<file path="src/rtl/decode_pkg.sv">
// Instruction word layout, category codes and assembler state shared by the
// fetch stage and the register-file side.
package decode_pkg;
   localparam int DATA_W  = 16;
   localparam int RADDR_W = 3;
   localparam int CAT_W   = 2;
   localparam int FUNC_W  = 4;

   localparam int CAT_MSB  = 15;
   localparam int CAT_LSB  = 14;
   localparam int FUNC_MSB = 13;
   localparam int FUNC_LSB = 10;
   localparam int DST_MSB  = 9;
   localparam int DST_LSB  = 7;
   localparam int SRC_MSB  = 6;
   localparam int SRC_LSB  = 4;

   localparam logic [CAT_W-1:0] CAT_REG = 2'b00;
   localparam logic [CAT_W-1:0] CAT_IMM = 2'b10;

   typedef enum logic {S_OP, S_IMM} state_t;

   typedef struct packed {
      logic [CAT_W-1:0]   cat;
      logic [FUNC_W-1:0]  func;
      logic [RADDR_W-1:0] dst;
      logic [RADDR_W-1:0] src;
   } opcode_t;

   function automatic opcode_t decode(input logic [DATA_W-1:0] word);
      opcode_t op;
      op.cat  = word[CAT_MSB:CAT_LSB];
      op.func = word[FUNC_MSB:FUNC_LSB];
      op.dst  = word[DST_MSB:DST_LSB];
      op.src  = word[SRC_MSB:SRC_LSB];
      return op;
   endfunction
endpackage

</file>
<file path="src/rtl/pc_counter.sv">
// Program counter: async active-low reset, load has priority over increment,
// increment wraps modulo 2^PC_W.
module pc_counter #(
   parameter int              PC_W     = 16,
   parameter logic [PC_W-1:0] RESET_PC = '0
) (
   input  logic            clk,
   input  logic            rst,
   input  logic            load,
   input  logic [PC_W-1:0] load_addr,
   input  logic            inc,
   output logic [PC_W-1:0] pc
);
   logic [PC_W-1:0] pc_reg;

   always_ff @(posedge clk or negedge rst) begin
      if (!rst) begin
         pc_reg <= RESET_PC;
      end else if (load) begin
         pc_reg <= load_addr;
      end else if (inc) begin
         pc_reg <= pc_reg + PC_W'(1);
      end
   end

   assign pc = pc_reg;
endmodule

</file>
<file path="src/rtl/fetch_imm_assembler.sv">
// Fetch-side assembler: pulls 16-bit words, joins immediate-category opcodes
// with their trailing immediate word and presents one instruction per beat.
module fetch_imm_assembler
   import decode_pkg::*;
#(
   parameter int               PC_W     = 16,
   parameter logic [PC_W-1:0]  RESET_PC = '0,
   parameter logic [CAT_W-1:0] IMM_CAT  = CAT_IMM
) (
   input  logic               clk,
   input  logic               rst,
   output logic [PC_W-1:0]    fetch_addr,
   input  logic [DATA_W-1:0]  mem_word,
   input  logic               mem_valid,
   output logic               mem_ready,
   input  logic               stall,
   input  logic               flush,
   input  logic [PC_W-1:0]    flush_addr,
   output logic               out_valid,
   output logic [PC_W-1:0]    out_pc,
   output logic [CAT_W-1:0]   category,
   output logic [FUNC_W-1:0]  func,
   output logic [RADDR_W-1:0] dst_addr,
   output logic [RADDR_W-1:0] src_addr,
   output logic [DATA_W-1:0]  immediate
);
   state_t            state_reg, state_next;
   opcode_t           pend_op_reg;
   logic [PC_W-1:0]   pend_pc_reg;
   logic              out_valid_reg, out_valid_next;
   opcode_t           out_op_reg;
   logic [DATA_W-1:0] imm_reg;
   logic [PC_W-1:0]   out_pc_reg;

   logic              hold, accept, load_pend, load_out;
   logic [PC_W-1:0]   pc;
   opcode_t           word_op;

   pc_counter #(
      .PC_W     (PC_W),
      .RESET_PC (RESET_PC)
   ) u_pc (
      .clk       (clk),
      .rst       (rst),
      .load      (flush),
      .load_addr (flush_addr),
      .inc       (accept),
      .pc        (pc)
   );

   // A presented instruction under stall freezes the whole front end.
   assign hold      = out_valid_reg && stall;
   assign mem_ready = !hold && !flush;
   assign accept    = mem_valid && mem_ready;
   assign word_op   = decode(mem_word);

   always_comb begin
      state_next     = state_reg;
      out_valid_next = out_valid_reg;
      load_pend      = 1'b0;
      load_out       = 1'b0;
      if (flush) begin
         state_next     = S_OP;
         out_valid_next = 1'b0;
      end else if (accept) begin
         case (state_reg)
            S_OP: begin
               if (word_op.cat == IMM_CAT) begin
                  state_next     = S_IMM;
                  load_pend      = 1'b1;
                  out_valid_next = 1'b0;
               end else begin
                  load_out       = 1'b1;
                  out_valid_next = 1'b1;
               end
            end
            S_IMM: begin
               state_next     = S_OP;
               load_out       = 1'b1;
               out_valid_next = 1'b1;
            end
            default: state_next = S_OP;
         endcase
      end else if (!hold) begin
         out_valid_next = 1'b0;
      end
   end

   always_ff @(posedge clk or negedge rst) begin
      if (!rst) begin
         state_reg     <= S_OP;
         out_valid_reg <= 1'b0;
      end else begin
         state_reg     <= state_next;
         out_valid_reg <= out_valid_next;
      end
   end

   always_ff @(posedge clk or negedge rst) begin
      if (!rst) begin
         pend_op_reg <= '0;
         pend_pc_reg <= '0;
      end else if (flush) begin
         pend_op_reg <= '0;
         pend_pc_reg <= '0;
      end else if (load_pend) begin
         pend_op_reg <= word_op;
         pend_pc_reg <= pc;
      end
   end

   // In S_IMM the incoming word is the immediate; the bundle comes from pending.
   always_ff @(posedge clk or negedge rst) begin
      if (!rst) begin
         out_op_reg <= '0;
         imm_reg    <= '0;
         out_pc_reg <= '0;
      end else if (load_out) begin
         if (state_reg == S_IMM) begin
            out_op_reg <= pend_op_reg;
            imm_reg    <= mem_word;
            out_pc_reg <= pend_pc_reg;
         end else begin
            out_op_reg <= word_op;
            imm_reg    <= '0;
            out_pc_reg <= pc;
         end
      end
   end

   assign fetch_addr = pc;
   assign out_valid  = out_valid_reg;
   assign out_pc     = out_pc_reg;
   assign category   = out_op_reg.cat;
   assign func       = out_op_reg.func;
   assign dst_addr   = out_op_reg.dst;
   assign src_addr   = out_op_reg.src;
   assign immediate  = imm_reg;
endmodule

</file>
<file path="config.mk">
export PLATFORM = ihp-sg13g2
export DESIGN_NAME = fetch_imm_assembler
export DESIGN_NICKNAME = d
export VERILOG_FILES = /design/src/rtl/decode_pkg.sv /design/src/rtl/pc_counter.sv /design/src/rtl/fetch_imm_assembler.sv
export SDC_FILE = /design/constraint.sdc
export NUM_CORES = 1
export LEC_CHECK = 0
export ABC_AREA = 1
export BUFFER_PORTS_ARGS = -buffer_cell sg13g2_buf_2
export CORE_ASPECT_RATIO = 1.75
export CORE_MARGIN = 30
export CORE_UTILIZATION = 45
export DETAILED_ROUTE_END_ITERATION = 10
export HOLD_SLACK_MARGIN = 0.15
export PLACE_DENSITY = 0.73
export SLEW_MARGIN = 20
export SYNTH_ARGS = -nofsm -noshare
export SYNTH_HDL_FRONTEND = slang
export SYNTH_SLANG_ARGS = --single-unit
</file>
<file path="constraint.sdc">
create_clock -name clk -period 1.21 [get_ports clk]
set_input_delay 0 -clock clk [delete_from_list [all_inputs] [get_ports clk]]
set_output_delay 0 -clock clk [all_outputs]
set_load 0.01 [all_outputs]
</file>
### Word level (Yosys, flattened, before mapping)

Cells that the tools add are included.
W data, S select, Z words.

* register bits after elaboration: 90
* input port bits: 37
* logic and storage cells: 48

* $add $sub $neg: 1
* equal/unequal tests: 2
* muxes and demuxes: 23
* bitwise logic cells: 1
* reduce and logical (&&, ||, !) cells: 7

Operator list (number)
* $mux W16: 6
* $mux W12: 3
* $add A16 B1 Y16 const B: 1
* $mux W1: 12
* $pmux W1 S2: 2
* $reduce_bool A2 Y1: 2
* $logic_and A1 B1 Y1: 3
* $ne A3 B2 Y1 const B: 1
* $eq A2 B2 Y1 const B: 1
* $logic_not A1 Y1: 2
* $not A1 Y1: 1

### Logic depth before layout (Yosys ltp)

* depth after elaboration: 8
* mapped depth: 10
* gate-level depth less buffers: 10

### By module

Synthesis repeated with hierarchy kept, for this count alone.

* cells, all modules: 460
* area, all modules: 7808.6 sq um

By module, submodules not included
* fetch_imm_assembler: instances 1, cells each 357, area each 6225.2 sq um, seq. area each 3625.2 sq um
* pc_counter: instances 1, cells each 103, area each 1583.4 sq um, seq. area each 783.8 sq um

### Least setup slack after synthesis

No wires, ideal clock.

* kind: register to register
* start point: register u_pc.pc_reg[1] (netlist: u_pc.pc[1])
* end point: register u_pc.pc_reg[15] (netlist: u_pc.pc[15])
* setup time: 0.121 ns
* arrival time: 1.164 ns
* required time: 1.089 ns
* path slack: -0.074 ns
* stages on the path, launching flop included: 9
* buffers on the path: 0
* clock period less this slack: 1.284 ns
* cells stage by stage: dfrbpq_1 -> nand3_1 -> nor3_2 -> nand4_1 -> nor3_2 -> nand4_1 -> nor3_2 -> nor2b_1 -> a21oi_2

* word-level cells in the longest chain between the ends: 3

Ends and longest elaborated chain
* from (decl): RTL line pc_counter.sv:14 `logic [PC_W-1:0] pc_reg;`
* from (signal assigned): RTL line pc_counter.sv:20 `pc_reg <= load_addr;`
* from (signal assigned): RTL line pc_counter.sv:22 `pc_reg <= pc_reg + PC_W'(1);`
* $add A16 B1 Y16: RTL line pc_counter.sv:22
* $mux W16: RTL line pc_counter.sv:21 `end else if (inc) begin`
* $mux W16: RTL line pc_counter.sv:19 `end else if (load) begin`

Every way passes these cells. The select of a mux whose other input is x is not followed.
A chain may end at the register's enable or synchronous reset.

### Final worst setup path

Ends and elaborated chain as after synthesis.

==> impl_metrics.tcl <==
set metrics [dict create \
    peakVddDrop_uv 7760 \
    wl_metal2_um 10300 \
    fanout_violations 1 \
    fin_crit_ns 1.28 \
    p_leak_nw 438 \
    setup_viol 4 \
    place_area_sq_um 8690 \
    final_cell_mix "nand2_1 (123), buf_2 (114), o21ai_1 (106), dfrbpq_1 (86), buf_1 (83)" \
    grt_max_degree 17 \
    final_cells 683 \
    hold_class "input port to flip-flop" \
    relSlewSlack_pct 90.8 \
    dp_hpwl_um 13600 \
    die_w_um 156 \
    drc 0 \
    via_count 3821 \
    synth_warnings 1 \
    timing.critical_path.mode_cell "nor3_2" \
    die_h_um 228 \
    regArea_sq_um 4420 \
    critical_path_class "flip-flop to flip-flop" \
    rsz0062_at_grt "true" \
    path_delay_family "simple AND/OR/NAND/NOR gates" \
    crit_fanout 3 \
    status "finished with violations" \
    ys_seq_elements 90 \
    fin_crit_sh_pct 106 \
    drive_gt1_share_pct 23.1 \
    top_layer_used "Metal4" \
    place_congestion 0.554 \
    syn_inst 444 \
    wl_metal3_um 7450 \
    fillers 786 \
    ant_nets 0 \
    numCtsBuffers 17 \
    grtUsageTotal_pct 7.01 \
    antenna_cells 0 \
    wl_metal4_um 291 \
    worst_slack_ns -0.0723 \
    total_power_mw 8.59 \
    p_per_area_nw_per_um2 838 \
    cp_slowest_cell "dfrbpq_2" \
    rows 44 \
    endpoint_kind "flip-flop" \
    grt_pass1_wl_um 27300 \
    violations "max-fanout violations, negative setup slack" \
    slew_violations 0 \
    grt_overflow 0 \
    max_freq_mhz 780 \
    routedWlPerCell_um 26.4 \
    numPortBuffers 98 \
    cts-htree-levels 4 \
    cts.sinks 90 \
    drt-pass1-iter-count 4 \
    pin_count 99 \
    clkTransAtPathRegs_ns 0.03 \
    fin_nets 707 \
    fin_util_pct 64.2 \
    design_area_sq_um 10300 \
    yosysSeqAreaShare_pct 60.5 \
    antenna_found_initial 0 \
    mappedNetlistNets 481 \
    layout_commonest_cell "nand2_1" \
    core_sq_um 16000 \
    synth_area_leaders "dfrbpq_1 (60%), o21ai_1 (13%), nand2_1 (13%), inv_1 (3.1%), nand3_1 (2.2%)" \
    clk_latency_ns 0.30 \
    crit_arrival_ns 1.47 \
    drt_wl_total_um 18000 \
    worst_pin_slew_ns 0.231 \
    cp_slowest_stage_delay_ns 0.20 \
    clk_path_buf_depth 2 \
    path_cells "nand2_2 > nor3_2 > nand4_1 > nor3_2 > nand3_1 > nor3_2 > nand3_1 > nand2_1 > a21oi_2" \
    mappedNetlistArea_sq_um 7290 \
    synth.distinct_cells 19 \
    dpl.cell_count 602 \
    clock-root-buffer "buf_8" \
    cp_num_buf_inv 0 \
    first_iter_violations 242 \
    cts_tree "done" \
    taps 0 \
    yosysTopAreaCell "dfrbpq_1" \
    die_area_sq_um 35700 \
    multi_input_area_sq_um 2490 \
    avgSynthCellArea_sq_um 16.4 \
    avgViaCountPerCell 5.59 \
    grt_pass1_vias 3894 \
    start_kind "flip-flop" \
    hold_viol_final 0 \
    cp.required_ns 1.39 \
    start_util_pct 45.7 \
    cap_violations 0 \
    fin_skew_ns 0.00991 \
    synth_top_area_share_pct 60.5 \
    syn_to_final_growth_pct 40.6 \
]
==> cells in the mapped netlist (all sizes together) <==
cell / number
a21oi: 3
a22oi: 12
buf: 23
dfrbpq: 90
inv: 43
mux2: 1
nand2: 126
nand2b: 1
nand3: 18
nand3b: 1
nand4: 3
nor2: 7
nor2b: 1
nor3: 6
o21ai: 106
xnor2: 3
==> worst register-to-register path, stage delays in order, from the launching register on <==
cell and delay (ns):
dfrbpq_2 0.20, nand2_2 0.06, nor3_2 0.08, nand4_1 0.17
nor3_2 0.15, nand3_1 0.13, nor3_2 0.12, nand3_1 0.13
nand2_1 0.07, a21oi_2 0.05
==> cell type report <==
class	count	share of cell area [%]
flip-flops and latches	90	43.1
multi-input cells	288	24.3
repair buffers	230	21.9
clock buffers	26	7.94
inverters	43	2.44
clock inverters	6	0.318
==> routing by layer <==
layer,track usage (%),vias up
Metal1,-,2016
Metal2,18.9,1748
Metal3,10.1,57
Metal4,0.0255,0
Metal5,0,-
==> per-stage QoR <==
step	TNS [ns]	setup slack (ns)	hold slack, ns
after detailed placement	-0.341	-0.101	0.182
after global placement	-0.132	-0.0589	0.178
after global routing	-0.813	-0.154	0.244
after floorplan	-0.0937	-0.0435	0.0411
after CTS	-0.111	-0.0554	0.245
final	-0.176	-0.0723	0.267
==> timing repair <==
item | 4_1_cts | 5_1_grt
setup buffers | 12 | 4
setup endpoints to repair | 32 | 69
gates resized for setup | 5 | 10
pin swaps | 5 | 6
endpoints found under the hold margin | 77 | 0
hold buffers | 36 | 0
==> power by group <==
part | internal [mW] | switching [mW]
Combinational | 0.446 | 0.543
Sequential | 4.44 | 0.136
Clock | 2.08 | 0.947
==> cell families (layout without fill, tap and decap cells) <==
family / Yosys count / count (layout) / share of synthesized area, %
multiplexers: 1 / 1 / 0.249
AO/OA/AOI/OAI: 121 / 121 / 15.4
AND/OR/NAND/NOR: 163 / 163 / 17.7
buffers and inverters: 66 / 305 / 5.60
XOR/XNOR: 3 / 3 / 0.597
flip-flops: 90 / 90 / 60.5
==> path summary, 6_finish.rpt <==
path	startpoint	endpoint	slack, ns	cells past startpoint
worst max-delay path	u_pc.pc[1]	u_pc.pc[15]	-0.07	9
worst min-delay path	stall	out_valid	0.27	4
worst max register to register	u_pc.pc[1]	u_pc.pc[15]	-0.07	9
worst min register to register	pend_op_reg[10]	pend_op_reg[10]	0.29	2
max in group asynchronous	rst	out_pc[0]	0.30	5
min in group asynchronous	rst	u_pc.pc[10]	0.31	2
No activity file was read; power rests on OpenSTA's default activity.
